`src/rtl/arb_types.sv`:
```
// Shared types for the memory arbiter.
//   arb_state_t : arbiter FSM state (idle, instruction owner, data owner)
//   arb_op_t    : memory operation latched at grant
package arb_types;

    typedef enum logic [1:0] {
        ARB_IDLE,
        ARB_INST,
        ARB_DATA
    } arb_state_t;

    typedef enum logic {
        ARB_OP_READ,
        ARB_OP_WRITE
    } arb_op_t;

endpackage

```
`src/rtl/arb_grant.sv`:
```
// Grant selection for the memory arbiter: data wins over instruction unless
// the instruction side has been passed over STARVE_LIMIT times in a row.
// Ports:
//   inst_read   in  instruction request pending
//   data_req    in  data read or write pending
//   starve_cnt  in  consecutive data grants taken while inst was waiting
//   grant_inst  out select instruction requester
//   grant_data  out select data requester
module arb_grant #(
    parameter int unsigned STARVE_LIMIT = 4,
    parameter int unsigned CNT_W        = 3
) (
    input  logic             inst_read,
    input  logic             data_req,
    input  logic [CNT_W-1:0] starve_cnt,
    output logic             grant_inst,
    output logic             grant_data
);

    logic starved;

    // A limit of zero disables the guard entirely.
    assign starved    = inst_read && (STARVE_LIMIT != 0) &&
                        (starve_cnt == CNT_W'(STARVE_LIMIT));
    assign grant_data = data_req && !starved;
    assign grant_inst = inst_read && !grant_data;

endmodule

```
`src/rtl/mem_arbiter.sv`:
```
// Shares one physical memory port between the instruction-fetch and the
// load/store requesters. One transaction in flight; the request is latched
// at grant and held on the pmem bus until pmem_resp.
// Ports:
//   clk, rst                      clock, synchronous active-high reset
//   inst_read/inst_address        instruction request (level)
//   inst_resp/inst_rdata          instruction completion pulse and data
//   data_read/data_write/...      data request (level), byte enables, wdata
//   data_resp/data_rdata          data completion pulse and data
//   pmem_*                        physical memory port
module mem_arbiter
    import arb_types::*;
#(
    parameter int unsigned DATA_WIDTH   = 32,
    parameter int unsigned STARVE_LIMIT = 4
) (
    input  logic                    clk,
    input  logic                    rst,
    input  logic                    inst_read,
    input  logic [31:0]             inst_address,
    output logic                    inst_resp,
    output logic [DATA_WIDTH-1:0]   inst_rdata,
    input  logic                    data_read,
    input  logic                    data_write,
    input  logic [DATA_WIDTH/8-1:0] data_mbe,
    input  logic [31:0]             data_address,
    input  logic [DATA_WIDTH-1:0]   data_wdata,
    output logic                    data_resp,
    output logic [DATA_WIDTH-1:0]   data_rdata,
    output logic                    pmem_read,
    output logic                    pmem_write,
    output logic [DATA_WIDTH/8-1:0] pmem_byte_enable,
    output logic [31:0]             pmem_address,
    output logic [DATA_WIDTH-1:0]   pmem_wdata,
    input  logic                    pmem_resp,
    input  logic [DATA_WIDTH-1:0]   pmem_rdata
);

    // Counter must be able to hold STARVE_LIMIT itself.
    localparam int unsigned CNT_W = (STARVE_LIMIT < 1) ? 1 : $clog2(STARVE_LIMIT + 1);

    arb_state_t       state;
    logic [CNT_W-1:0] starve_cnt;
    logic             grant_inst;
    logic             grant_data;
    arb_op_t          data_op;

    arb_grant #(
        .STARVE_LIMIT (STARVE_LIMIT),
        .CNT_W        (CNT_W)
    ) u_grant (
        .inst_read  (inst_read),
        .data_req   (data_read || data_write),
        .starve_cnt (starve_cnt),
        .grant_inst (grant_inst),
        .grant_data (grant_data)
    );

    // Read takes precedence when both data strobes are (illegally) high.
    assign data_op = data_read ? ARB_OP_READ : ARB_OP_WRITE;

    // Completion is combinational so the owner sees resp in the pmem_resp cycle.
    assign inst_resp  = (state == ARB_INST) && pmem_resp;
    assign data_resp  = (state == ARB_DATA) && pmem_resp;
    assign inst_rdata = pmem_rdata;
    assign data_rdata = pmem_rdata;

    always_ff @(posedge clk) begin
        if (rst) begin
            state            <= ARB_IDLE;
            starve_cnt       <= '0;
            pmem_read        <= 1'b0;
            pmem_write       <= 1'b0;
            pmem_byte_enable <= '0;
            pmem_address     <= '0;
            pmem_wdata       <= '0;
        end else begin
            case (state)
                ARB_IDLE: begin
                    if (grant_data) begin
                        state        <= ARB_DATA;
                        pmem_address <= data_address;
                        if (data_op == ARB_OP_READ) begin
                            pmem_read        <= 1'b1;
                            pmem_byte_enable <= '1;
                        end else begin
                            pmem_write       <= 1'b1;
                            pmem_byte_enable <= data_mbe;
                            pmem_wdata       <= data_wdata;
                        end
                        // Count only grants that actually bypassed a waiting fetch.
                        if (!inst_read)
                            starve_cnt <= '0;
                        else if (starve_cnt != CNT_W'(STARVE_LIMIT))
                            starve_cnt <= starve_cnt + CNT_W'(1);
                    end else if (grant_inst) begin
                        state            <= ARB_INST;
                        pmem_read        <= 1'b1;
                        pmem_byte_enable <= '1;
                        pmem_address     <= inst_address;
                        starve_cnt       <= '0;
                    end
                end
                ARB_INST, ARB_DATA: begin
                    // Always return through idle so a requester that drops
                    // after resp is not granted a second time.
                    if (pmem_resp) begin
                        state      <= ARB_IDLE;
                        pmem_read  <= 1'b0;
                        pmem_write <= 1'b0;
                    end
                end
                default: begin
                    state      <= ARB_IDLE;
                    pmem_read  <= 1'b0;
                    pmem_write <= 1'b0;
                end
            endcase
        end
    end

endmodule

```
`config.mk`:
```
export PLATFORM = asap7
export DESIGN_NAME = mem_arbiter
export DESIGN_NICKNAME = d
export VERILOG_FILES = /design/src/rtl/arb_types.sv /design/src/rtl/arb_grant.sv /design/src/rtl/mem_arbiter.sv
export SDC_FILE = /design/constraint.sdc
export NUM_CORES = 1
export LEC_CHECK = 0
export ABC_AREA = 1
export ABC_CLOCK_PERIOD_IN_PS = 660
export CAP_MARGIN = 0
export CELL_PAD_IN_SITES_DETAIL_PLACEMENT = 0
export CELL_PAD_IN_SITES_GLOBAL_PLACEMENT = 2
export CORE_ASPECT_RATIO = 1.5
export CORE_MARGIN = 1
export CORE_UTILIZATION = 38
export CORNER = TC
export CTS_CLUSTER_SIZE = 8
export DETAILED_ROUTE_END_ITERATION = 8
export DONT_BUFFER_PORTS = 1
export MAX_ROUTING_LAYER = M5
export PLACE_DENSITY_LB_ADDON = 0.3
export SYNTH_ARGS = -nofsm -noshare
export SYNTH_HDL_FRONTEND = slang
export SYNTH_HIERARCHICAL = 1
export SYNTH_MINIMUM_KEEP_SIZE = 0
export SYNTH_SLANG_ARGS = --single-unit
```
`constraint.sdc`:
```
# times in ps, capacitances in fF
create_clock -name clk -period 660 [get_ports clk]
set_input_delay 66 -clock clk [delete_from_list [all_inputs] [get_ports clk]]
set_output_delay 66 -clock clk [all_outputs]
set_load 0.5 [all_outputs]
```
==> results.json, run 1 <==
{
  "regToRegStartpoint": "starve_cnt[0]$_SDFFE_PP0P_",
  "seqCellArea_sq_um": 21.9,
  "syn_area_per_cell_sq_um": 0.121,
  "fmax_mhz": 2240,
  "grt_pass1_wl_mm": 1.78,
  "diodes": 0,
  "gp_congestion": 0.577,
  "finalHoldViolations": 0,
  "startpoint": "starve_cnt[0]$_SDFFE_PP0P_",
  "route.m4.wl_microns": 138,
  "drv_slew": 0,
  "core_region_area_sq_um": 155,
  "synth_nets": 637,
  "pwr-share-comb_pct": 20.4,
  "setup_ws_ps": 213,
  "area_growth_pct": -1.35,
  "p_int_uw": 225,
  "r2r_cells": 8,
  "grt_pass1_vias": 3712,
  "dp.cells": 521,
  "synthCells": 499,
  "wirelength_mm": 1.16,
  "cap_violations": 0,
  "tns_ps": 0,
  "grt_overflow": 0,
  "reg2reg_slack_ps": 213,
  "power_leakage_uw": 0.0426,
  "mostFrequentLayoutCells": "95 x AOI21x1, 86 x INVx1, 75 x DFFHQNx1",
  "multi_input_area_sq_um": 26.6,
  "hold_class": "input port to register",
  "numCtsBuffers": 9,
  "finalSetupViolations": 0,
  "die_w_microns": 12.3,
  "arrival_ps": 503,
  "numPortBuffers": 0,
  "ant_nets": 0,
  "worst_setup_path_start_kind": "register",
  "period_share_pct": 67.8,
  "dp_hpwl_microns": 872,
  "switchingPower_uw": 101,
  "finClkSkew_ps": 4.00,
  "r2r-end": "pmem_address[26]$_SDFFE_PP0P_",
  "fin_util_pct": 38.4,
  "vias": 3572,
  "drc_errors": 0,
  "drive_gt1_share_pct": 20.2,
  "cts_tree": "built",
  "clock_latency_ps": 63,
  "routedLengthm2_microns": 416,
  "cp.required_ps": 716,
  "ys_warn_count": 33,
  "cts_sinks": 75,
  "p_seq_share_pct": 50.4,
  "fin_cells": 562,
  "yosysSeqAreaShare_pct": 36.2,
  "drt_iter0_drc": 50,
  "peakVddDrop_mv": 2.33,
  "vias_per_cell": 6.36,
  "crit_fanout": 36,
  "fill_cells": 748,
  "cp-endpoint": "pmem_address[26]$_SDFFE_PP0P_",
  "initial_core_util_pct": 38.9,
  "wl_per_cell_microns": 2.06,
  "powerDensity_mw_per_mm2": 5470,
  "synth_area_sq_um": 60.4,
  "fp.dieH_microns": 17.4,
  "crit_path_end_kind": "register",
  "io_pins": 274,
  "grt_max_degree": 66,
  "grt_use_total_pct": 8.48,
  "clk_pin_slew_ps": 27,
  "cts_root_buf": "BUFx4",
  "rsz0062_at_grt": "no",
  "p_sw_share_pct": 31.1,
  "pwr-share-clk_pct": 29.2,
  "dp_slack_ps": 217,
  "num_rows": 56,
  "cts_resized": 0,
  "path_class": "register to register",
  "tightest_slew_ps": 211,
  "dr.pass1.iters": 4,
  "dr_wl_m3_microns": 505,
  "cts_buffer_depth": 2,
  "yosysUniqueCellTypes": 25,
  "ys_ff_latch": 75,
  "fin_crit_ps": 447,
  "layout_commonest_cell": "AOI21x1",
  "slew_headroom_pct": 34.1,
  "dieArea_sq_um": 214,
  "htreeDepth": 3,
  "status": "completed",
  "final_nets": 583
}
==> metrics by stage <==
step | hold slack, ps | power (uW) | instance area, sq um
finish | 3.45 | 326 | 59.6
global route | 0.00704 | 339 | 59.6
CTS | 0.758 | 327 | 57.8
global placement | 52.8 | 233 | 55.9
floorplan | 51.4 | 241 | 60.4
detailed placement | 53.0 | 234 | 55.9
==> cell usage after synthesis <==
| master | instances | share of area [%] |
|---|---|---|
| AND2x2 | 34 | 4.9 |
| AND2x4 | 2 | 0.48 |
| AND3x1 | 1 | 0.14 |
| AO21x1 | 35 | 5.1 |
| AOI211x1 | 8 | 2.3 |
| AOI21x1 | 95 | 18 |
| AOI221x1 | 4 | 1.4 |
| BUFx12f | 4 | 1.7 |
| BUFx2 | 77 | 9.3 |
| BUFx3 | 5 | 0.72 |
| BUFx4 | 2 | 0.34 |
| BUFx4f | 1 | 0.19 |
| BUFx6f | 4 | 0.97 |
| DFFHQNx1 | 75 | 36 |
| INVx1 | 86 | 6.2 |
| INVx4 | 1 | 0.14 |
| INVx5 | 1 | 0.17 |
| NAND2x1 | 10 | 1.4 |
| NAND2x2 | 4 | 0.97 |
| NAND3x1 | 1 | 0.27 |
| NOR2x1 | 16 | 2.3 |
| NOR2x2 | 2 | 0.48 |
| OA21x2 | 2 | 0.34 |
| OAI21x1 | 28 | 5.4 |
| OR2x2 | 1 | 0.14 |
==> power by group through the flow <==
stage / logic (uW) / clock network, uW / registers [uW]
floorplan: 72.9 / 0 / 169
global placement: 63.8 / 0 / 170
detailed placement: 64.2 / 0 / 170
CTS: 64.9 / 97.5 / 164
global route: 71.6 / 102 / 165
finish: 66.5 / 95.2 / 164
==> per-layer routing <==
layer	track usage (%)	share of wire [%]
M7	-	0
M2	12.8	36
M3	11.8	44
M4	3.96	12
M5	3.76	8.5
M6	-	0
==> state kept, by name (all words and copies together), names as in the netlist <==
signal	flops
pmem_address	32
starve_cnt	3
pmem_wdata	32
pmem_read	1
pmem_write	1
state	2
pmem_byte_enable	4
==> what timing repair did <==
item	in CTS	in global routing
endpoints found under the hold margin	10	24
setup buffers	0	0
setup endpoints to repair	0	0
hold buffers	1	24
==> worst max-delay path, stage by stage (launching register included) <==
cell and delay [ps]:
DFFHQNx1 62, INVx1 33, NOR2x2 21, NAND2x2 17, AND2x4 46, INVx5 49, AOI21x1 91, BUFx3 78
AOI21x1 23
==> final cells by class <==
type                       instances  area share, %
tap                              112           5.48
timing repair buffer              28           3.50
sequential                        75           36.7
clock inverter                     5          0.685
inverter                          88           6.63
multi-input combinational        243           44.6
clock buffer                      11           2.40
==> cell families after synthesis <==
logic type	share of synthesized area [%]
AO/OA/AOI/OAI	32.8
flip-flops	36.2
buffers and inverters	19.8
AND/OR/NAND/NOR	11.2
==> worst min path at each step <==
| stage | startpoint | end | slack (ps) | cells after the start |
|---|---|---|---|---|
| floorplan | pmem_wdata[15]$_SDFFE_PP0P_ | pmem_wdata[15]$_SDFFE_PP0P_ | 51 | 1 |
| global placement | pmem_wdata[8]$_SDFFE_PP0P_ | pmem_wdata[8]$_SDFFE_PP0P_ | 53 | 1 |
| detailed placement | pmem_wdata[16]$_SDFFE_PP0P_ | pmem_wdata[16]$_SDFFE_PP0P_ | 53 | 1 |
| CTS | data_wdata[9] | pmem_wdata[9]$_SDFFE_PP0P_ | 0.8 | 2 |
| global route | inst_address[17] | pmem_address[17]$_SDFFE_PP0P_ | 0.007 | 2 |
| finish | data_wdata[31] | pmem_wdata[31]$_SDFFE_PP0P_ | 3 | 2 |
Note: power is estimated with default switching activity, not from simulation.
==> inputs of run 2 (changes only) <==
- ABC_AREA: 1 -> 0
- ABC_CLOCK_PERIOD_IN_PS: 660 -> 450
- CORE_UTILIZATION: 38 -> 35
- clock period: 660 -> 450 ps (I/O delays scaled with it)
==> results.json, run 2 <==
{
  "ant_nets": 0,
  "crit_path_end_kind": "register",
  "grt_use_total_pct": 8.99,
  "dieArea_sq_um": 221,
  "critical_path.top_delay_family": "buffers and inverters",
  "dr.pass1.iters": 4,
  "path_cells": "INVx1, OR2x2, OA21x2, INVx2, BUFx6f, OR4x1, OA211x2",
  "status": "completed",
  "crit_fanout": 30,
  "finalSetupViolations": 0,
  "numPortBuffers": 0,
  "hold_class": "input port to register",
  "seqCellArea_sq_um": 21.9,
  "fill_cells": 775,
  "core_region_area_sq_um": 160,
  "wl_per_cell_microns": 2.46,
  "cp.required_ps": 509,
  "crit_cells": 7,
  "fp.dieH_microns": 17.7,
  "grt_max_degree": 76,
  "critPathBufInv": 3,
  "max_stage_delay_ps": 71,
  "tightest_slew_ps": 230,
  "grt_overflow": 0,
  "multi_input_area_sq_um": 24.3,
  "slew_headroom_pct": 28.1,
  "yosysSeqAreaShare_pct": 38.0,
  "power_leakage_uw": 0.0445,
  "cts_tree": "built",
  "synth_nets": 634,
  "dp.cells": 512,
  "cts_buffer_depth": 2,
  "diodes": 0,
  "yosysUniqueCellTypes": 25,
  "async_flop_share_pct": 0,
  "htreeDepth": 3,
  "clock_latency_ps": 63,
  "path_class": "register to register",
  "wirelength_mm": 1.30,
  "final_area_sq_um": 55.7,
  "ys_warn_count": 33,
  "drive_gt1_share_pct": 42.2,
  "ys.flop_type": "DFFHQNx1",
  "grt_pass1_wl_mm": 1.91,
  "fin_crit_ps": 343,
  "slowest_stage": "DFFHQNx1",
  "peakVddDrop_mv": 3.03,
  "largestRegisters": "pmem_address: 32 flops, pmem_wdata: 32 flops, pmem_byte_enable: 4 flops",
  "r2r-end": "pmem_wdata[27]$_SDFFE_PP0P_",
  "startpoint": "starve_cnt[0]$_SDFFE_PP0P_",
  "mostFrequentLayoutCells": "78 x INVx1, 75 x DFFHQNx1, 73 x OA211x2",
  "worst_setup_path_start_kind": "register",
  "fin_util_pct": 34.7,
  "cts_sinks": 75,
  "min_delay_path_depth": 2,
  "num_rows": 57,
  "regToRegStartpoint": "starve_cnt[0]$_SDFFE_PP0P_",
  "cts_root_buf": "BUFx4",
  "synth_area_sq_um": 57.6,
  "route.m4.wl_microns": 178,
  "drc_errors": 0,
  "hp-start": "inst_address[25]",
  "clk_pin_slew_ps": 26,
  "synth_top_area_share_pct": 38.0,
  "initial_core_util_pct": 35.9,
  "syn_area_per_cell_sq_um": 0.116,
  "powerDensity_mw_per_mm2": 8510,
  "numCtsBuffers": 9,
  "dr_wl_m3_microns": 544,
  "fin_cells": 529,
  "r2r_cells": 7,
  "vias": 3730,
  "finClkSkew_ps": 3.68,
  "tns_ps": 0,
  "yosysMostFrequentCell": "BUFx2",
  "area_growth_pct": -3.31,
  "layout_commonest_cell": "INVx1",
  "routedLengthm2_microns": 466,
  "placed_cell_area_sq_um": 53.6,
  "fmax_mhz": 2920,
  "die_w_microns": 12.5,
  "finalHoldViolations": 0,
  "dp_hpwl_microns": 896,
  "drv_slew": 0,
  "rsz0062_at_grt": "no",
  "netlist_top_cells_area": "DFFHQNx1 38%, OA211x2 15%, BUFx2 12%",
  "drt_iter0_drc": 101,
  "reg2reg_slack_ps": 107,
  "io_pins": 274,
  "cts_resized": 0,
  "holdPathEnd": "pmem_address[25]$_SDFFE_PP0P_",
  "hold_ws_ps": 10.4,
  "period_share_pct": 76.1,
  "grt_pass1_vias": 3542,
  "gp_congestion": 0.584,
  "arrival_ps": 402,
  "final_nets": 548,
  "vias_per_cell": 7.05,
  "synth_common_cells": "97 x BUFx2, 80 x INVx1, 75 x DFFHQNx1, 73 x OA211x2, 36 x OR4x1",
  "cap_violations": 0,
  "synth_top_area_cell": "DFFHQNx1",
  "ys_ff_latch": 75,
  "synthCells": 496
}
-- run 2: changes by cell type in the layout (fill, tap and decap cells not counted), moves of 8 or more --
cell / previous run / this run
INVx1: 86 / 78
OR2x2: 1 / 35
OA211x2: 0 / 73
OAI21x1: 28 / 0
OR4x1: 0 / 36
NAND2x1: 10 / 1
AOI21x1: 95 / 1
NOR2x1: 16 / 3
BUFx2: 26 / 1
-- run 2: layout make-up --
| class | count | share of cell area, % |
|---|---|---|
| repair buffers | 6 | 1.13 |
| inverters | 80 | 6.33 |
| clock inverters | 3 | 0.523 |
| multi-input cells | 238 | 43.6 |
| well taps | 114 | 5.97 |
| flip-flops and latches | 75 | 39.3 |
| clock buffers | 13 | 3.22 |
-- run 2: how the worst max path moves through the flow --
stage,slack (ps),end
floorplan,155,pmem_wdata[18]$_SDFFE_PP0P_
global placement,119,pmem_address[4]$_SDFFE_PP0P_
detailed placement,111,pmem_address[2]$_SDFFE_PP0P_
CTS,113,pmem_wdata[27]$_SDFFE_PP0P_
global route,97,pmem_wdata[28]$_SDFFE_PP0P_
finish,107,pmem_wdata[27]$_SDFFE_PP0P_
-- run 2: power by group --
| part | leakage [uW] | internal (uW) | total [uW] | switching [uW] |
|---|---|---|---|---|
| Combinational | 0.0248 | 49.3 | 92.1 | 42.8 |
| Clock | 0.00273 | 79.2 | 154 | 75.0 |
| Sequential | 0.0170 | 222 | 228 | 6.30 |
| Total | 0.0445 | 350 | 474 | 124 |
-- run 2: kinds of logic (layout without fill, tap and decap cells) --
kind of cell	after synthesis	count (layout)	share of synthesized area, %
AO/OA/AOI/OAI	117	117	22.3
adder cells (fa/ha/maj)	1	1	0.228
flip-flops	75	75	38.0
AND/OR/NAND/NOR	119	119	19.3
buffers and inverters	183	102	19.9
XOR/XNOR	1	1	0.278
-- run 2: metrics by stage --
step                      total power (uW)  worst slack (ps)
after global routing                   491              96.7
after CTS                              480               113
final                                  474               107
after global placement                 329               119
after floorplan                        335               155
after detailed placement               330               111
-- run 2: timing repair --
item                                   4_1_cts  5_1_grt
endpoints found under the hold margin        1        0
hold buffers                                 1        0
setup endpoints to repair                    0        0
setup buffers                                0        0
-- run 2: routing by layer --
metal  part of all wire (%)  global-route usage, %  up-vias
M2                       36                   14.1     1832
M1                        -                      -     1416
M7                        0                      -        -
M5                      8.7                   4.13        0
M6                        0                      -        0
M4                       14                   4.10      207
M3                       42                   12.1      275
==> inputs of run 3 (changes only) <==
- ABC_AREA: 0 -> 1
- ABC_CLOCK_PERIOD_IN_PS: 450 -> 300
- CORE_UTILIZATION: 35 -> 32
- clock period: 450 -> 300 ps (I/O delays scaled with it)
==> results.json, run 3 (synthesis results as in run 1) <==
{
  "status": "completed",
  "critical_path.top_delay_family": "buffers and inverters",
  "fmax_mhz": 3420,
  "area_growth_pct": 30.3,
  "grt_overflow": 0,
  "numPortBuffers": 0,
  "htreeDepth": 3,
  "final_area_sq_um": 78.7,
  "cts_buffer_depth": 2,
  "worst_setup_path_start_kind": "register",
  "gp_congestion": 0.596,
  "peakVddDrop_mv": 3.95,
  "period_share_pct": 97.4,
  "io_pins": 274,
  "largestRegisters": "pmem_address: 32 flops, pmem_wdata: 32 flops, pmem_byte_enable: 4 flops",
  "num_rows": 62,
  "finClkSkew_ps": 4.47,
  "p_seq_share_pct": 44.3,
  "cts_root_buf": "BUFx4",
  "tightest_slew_ps": 203,
  "drc_errors": 0,
  "p_sw_share_pct": 31.6,
  "placed_cell_area_sq_um": 58.0,
  "path_class": "register to register",
  "finalHoldViolations": 0,
  "core_region_area_sq_um": 187,
  "hold_ws_ps": 1.99,
  "arrival_ps": 345,
  "cp.required_ps": 353,
  "grt_pass1_vias": 4252,
  "dieArea_sq_um": 249,
  "drv_slew": 0,
  "powerDensity_mw_per_mm2": 10400,
  "diodes": 0,
  "p_int_uw": 557,
  "fill_cells": 860,
  "grt_pass1_wl_mm": 2.01,
  "critPathBufInv": 5,
  "max_stage_delay_ps": 60,
  "fin_util_pct": 42.1,
  "finalSetupViolations": 0,
  "pwr-share-clk_pct": 27.3,
  "grt_use_total_pct": 8.17,
  "cts_sinks": 75,
  "hold_class": "input port to register",
  "dp_hpwl_microns": 940,
  "initial_core_util_pct": 32.3,
  "vias_per_cell": 5.69,
  "dr.pass1.iters": 4,
  "path_cells": "INVx2, AND2x4, NAND2x2, AND2x6, INVx5, BUFx3, AOI21x1, BUFx2, BUFx2, AOI21x1",
  "die_w_microns": 13.2,
  "power_leakage_uw": 0.0634,
  "grt_max_degree": 49,
  "switchingPower_uw": 258,
  "cap_violations": 0,
  "slowest_stage": "DFFHQNx1",
  "mostFrequentLayoutCells": "237 x BUFx2, 95 x AOI21x1, 83 x INVx1",
  "numCtsBuffers": 9,
  "cts_tree": "built",
  "ant_nets": 0,
  "pwr-share-comb_pct": 28.3,
  "clock_latency_ps": 65,
  "drt_iter0_drc": 33,
  "wl_per_cell_microns": 1.72,
  "vias": 4607,
  "fp.dieH_microns": 18.8,
  "wirelength_mm": 1.39,
  "fin_crit_ps": 292,
  "clk_pin_slew_ps": 26,
  "final_nets": 819,
  "crit_path_end_kind": "register",
  "drive_gt1_share_pct": 48.1,
  "crit_fanout": 23,
  "slew_headroom_pct": 36.6,
  "layout_commonest_cell": "BUFx2"
}
-- run 3: cell count changes in the layout (fill, tap and decap cells not counted), moves of 14 or more --
cell	change
BUFx3	+14
OAI21x1	+28
OA211x2	-73
BUFx2	+236
OR2x2	-34
OR4x1	-36
AOI21x1	+94
-- run 3: path summary, 6_finish.rpt --
| kind | from | endpoint | slack, ps | cells after the start |
|---|---|---|---|---|
| max | starve_cnt[2]$_SDFFE_PP0P_ | pmem_address[12]$_SDFFE_PP0P_ | 8 | 10 |
| min reg2reg | pmem_wdata[9]$_SDFFE_PP0P_ | pmem_wdata[9]$_SDFFE_PP0P_ | 53 | 1 |
| min | data_wdata[19] | pmem_wdata[19]$_SDFFE_PP0P_ | 2 | 4 |
| max reg2reg | starve_cnt[2]$_SDFFE_PP0P_ | pmem_address[12]$_SDFFE_PP0P_ | 8 | 10 |
-- run 3: layer usage --
layer / global-route usage [%] / wire (microns) / vias up
M6: - / 0 / 0
M4: 3.43 / 128 / 185
M3: 11.8 / 628 / 248
M5: 3.60 / 90 / 0
M7: - / 0 / -
M2: 12.2 / 545 / 2301
M1: - / - / 1873
-- run 3: power by group through the flow --
stage	logic, uW	clock network, uW	registers, uW
finish	231	223	361
global route	245	236	363
CTS	192	228	361
detailed placement	152	0	373
global placement	152	0	373
floorplan	160	0	371
-- run 3: cell type report --
class	count	area, sq um	area share, %
timing repair buffer	263	20.6	26.2
tap	124	3.62	4.59
inverter	88	4.01	5.09
multi-input combinational	243	26.6	33.8
sequential	75	21.9	27.8
clock buffer	11	1.43	1.82
timing repair inverter	1	0.0583	0.0741
clock inverter	5	0.525	0.667
-- run 3: per-stage QoR --
step | worst slack, ps | TNS [ps] | power, uW | cells
floorplan | 4.33 | 0 | 531 | 499
global placement | 1.46 | 0 | 525 | 548
detailed placement | -2.07 | -8.37 | 525 | 548
CTS | 0.166 | 0 | 781 | 679
global route | -0.479 | -0.479 | 844 | 810
finish | 7.77 | 0 | 815 | 810
-- run 3: what timing repair did --
action                                 4_1_cts  5_1_grt
hold buffers                               115      121
endpoints found under the hold margin       74       62
setup buffers                                0        7
pin swaps                                    0        3
cloned                                       0        3
setup endpoints to repair                   31       57
gates resized for setup                      3       12
-- run 3: worst min-delay path: cells and delay by family --
family          cells  cell delay, ps
buf+inv             2              33
compound gates      2              20
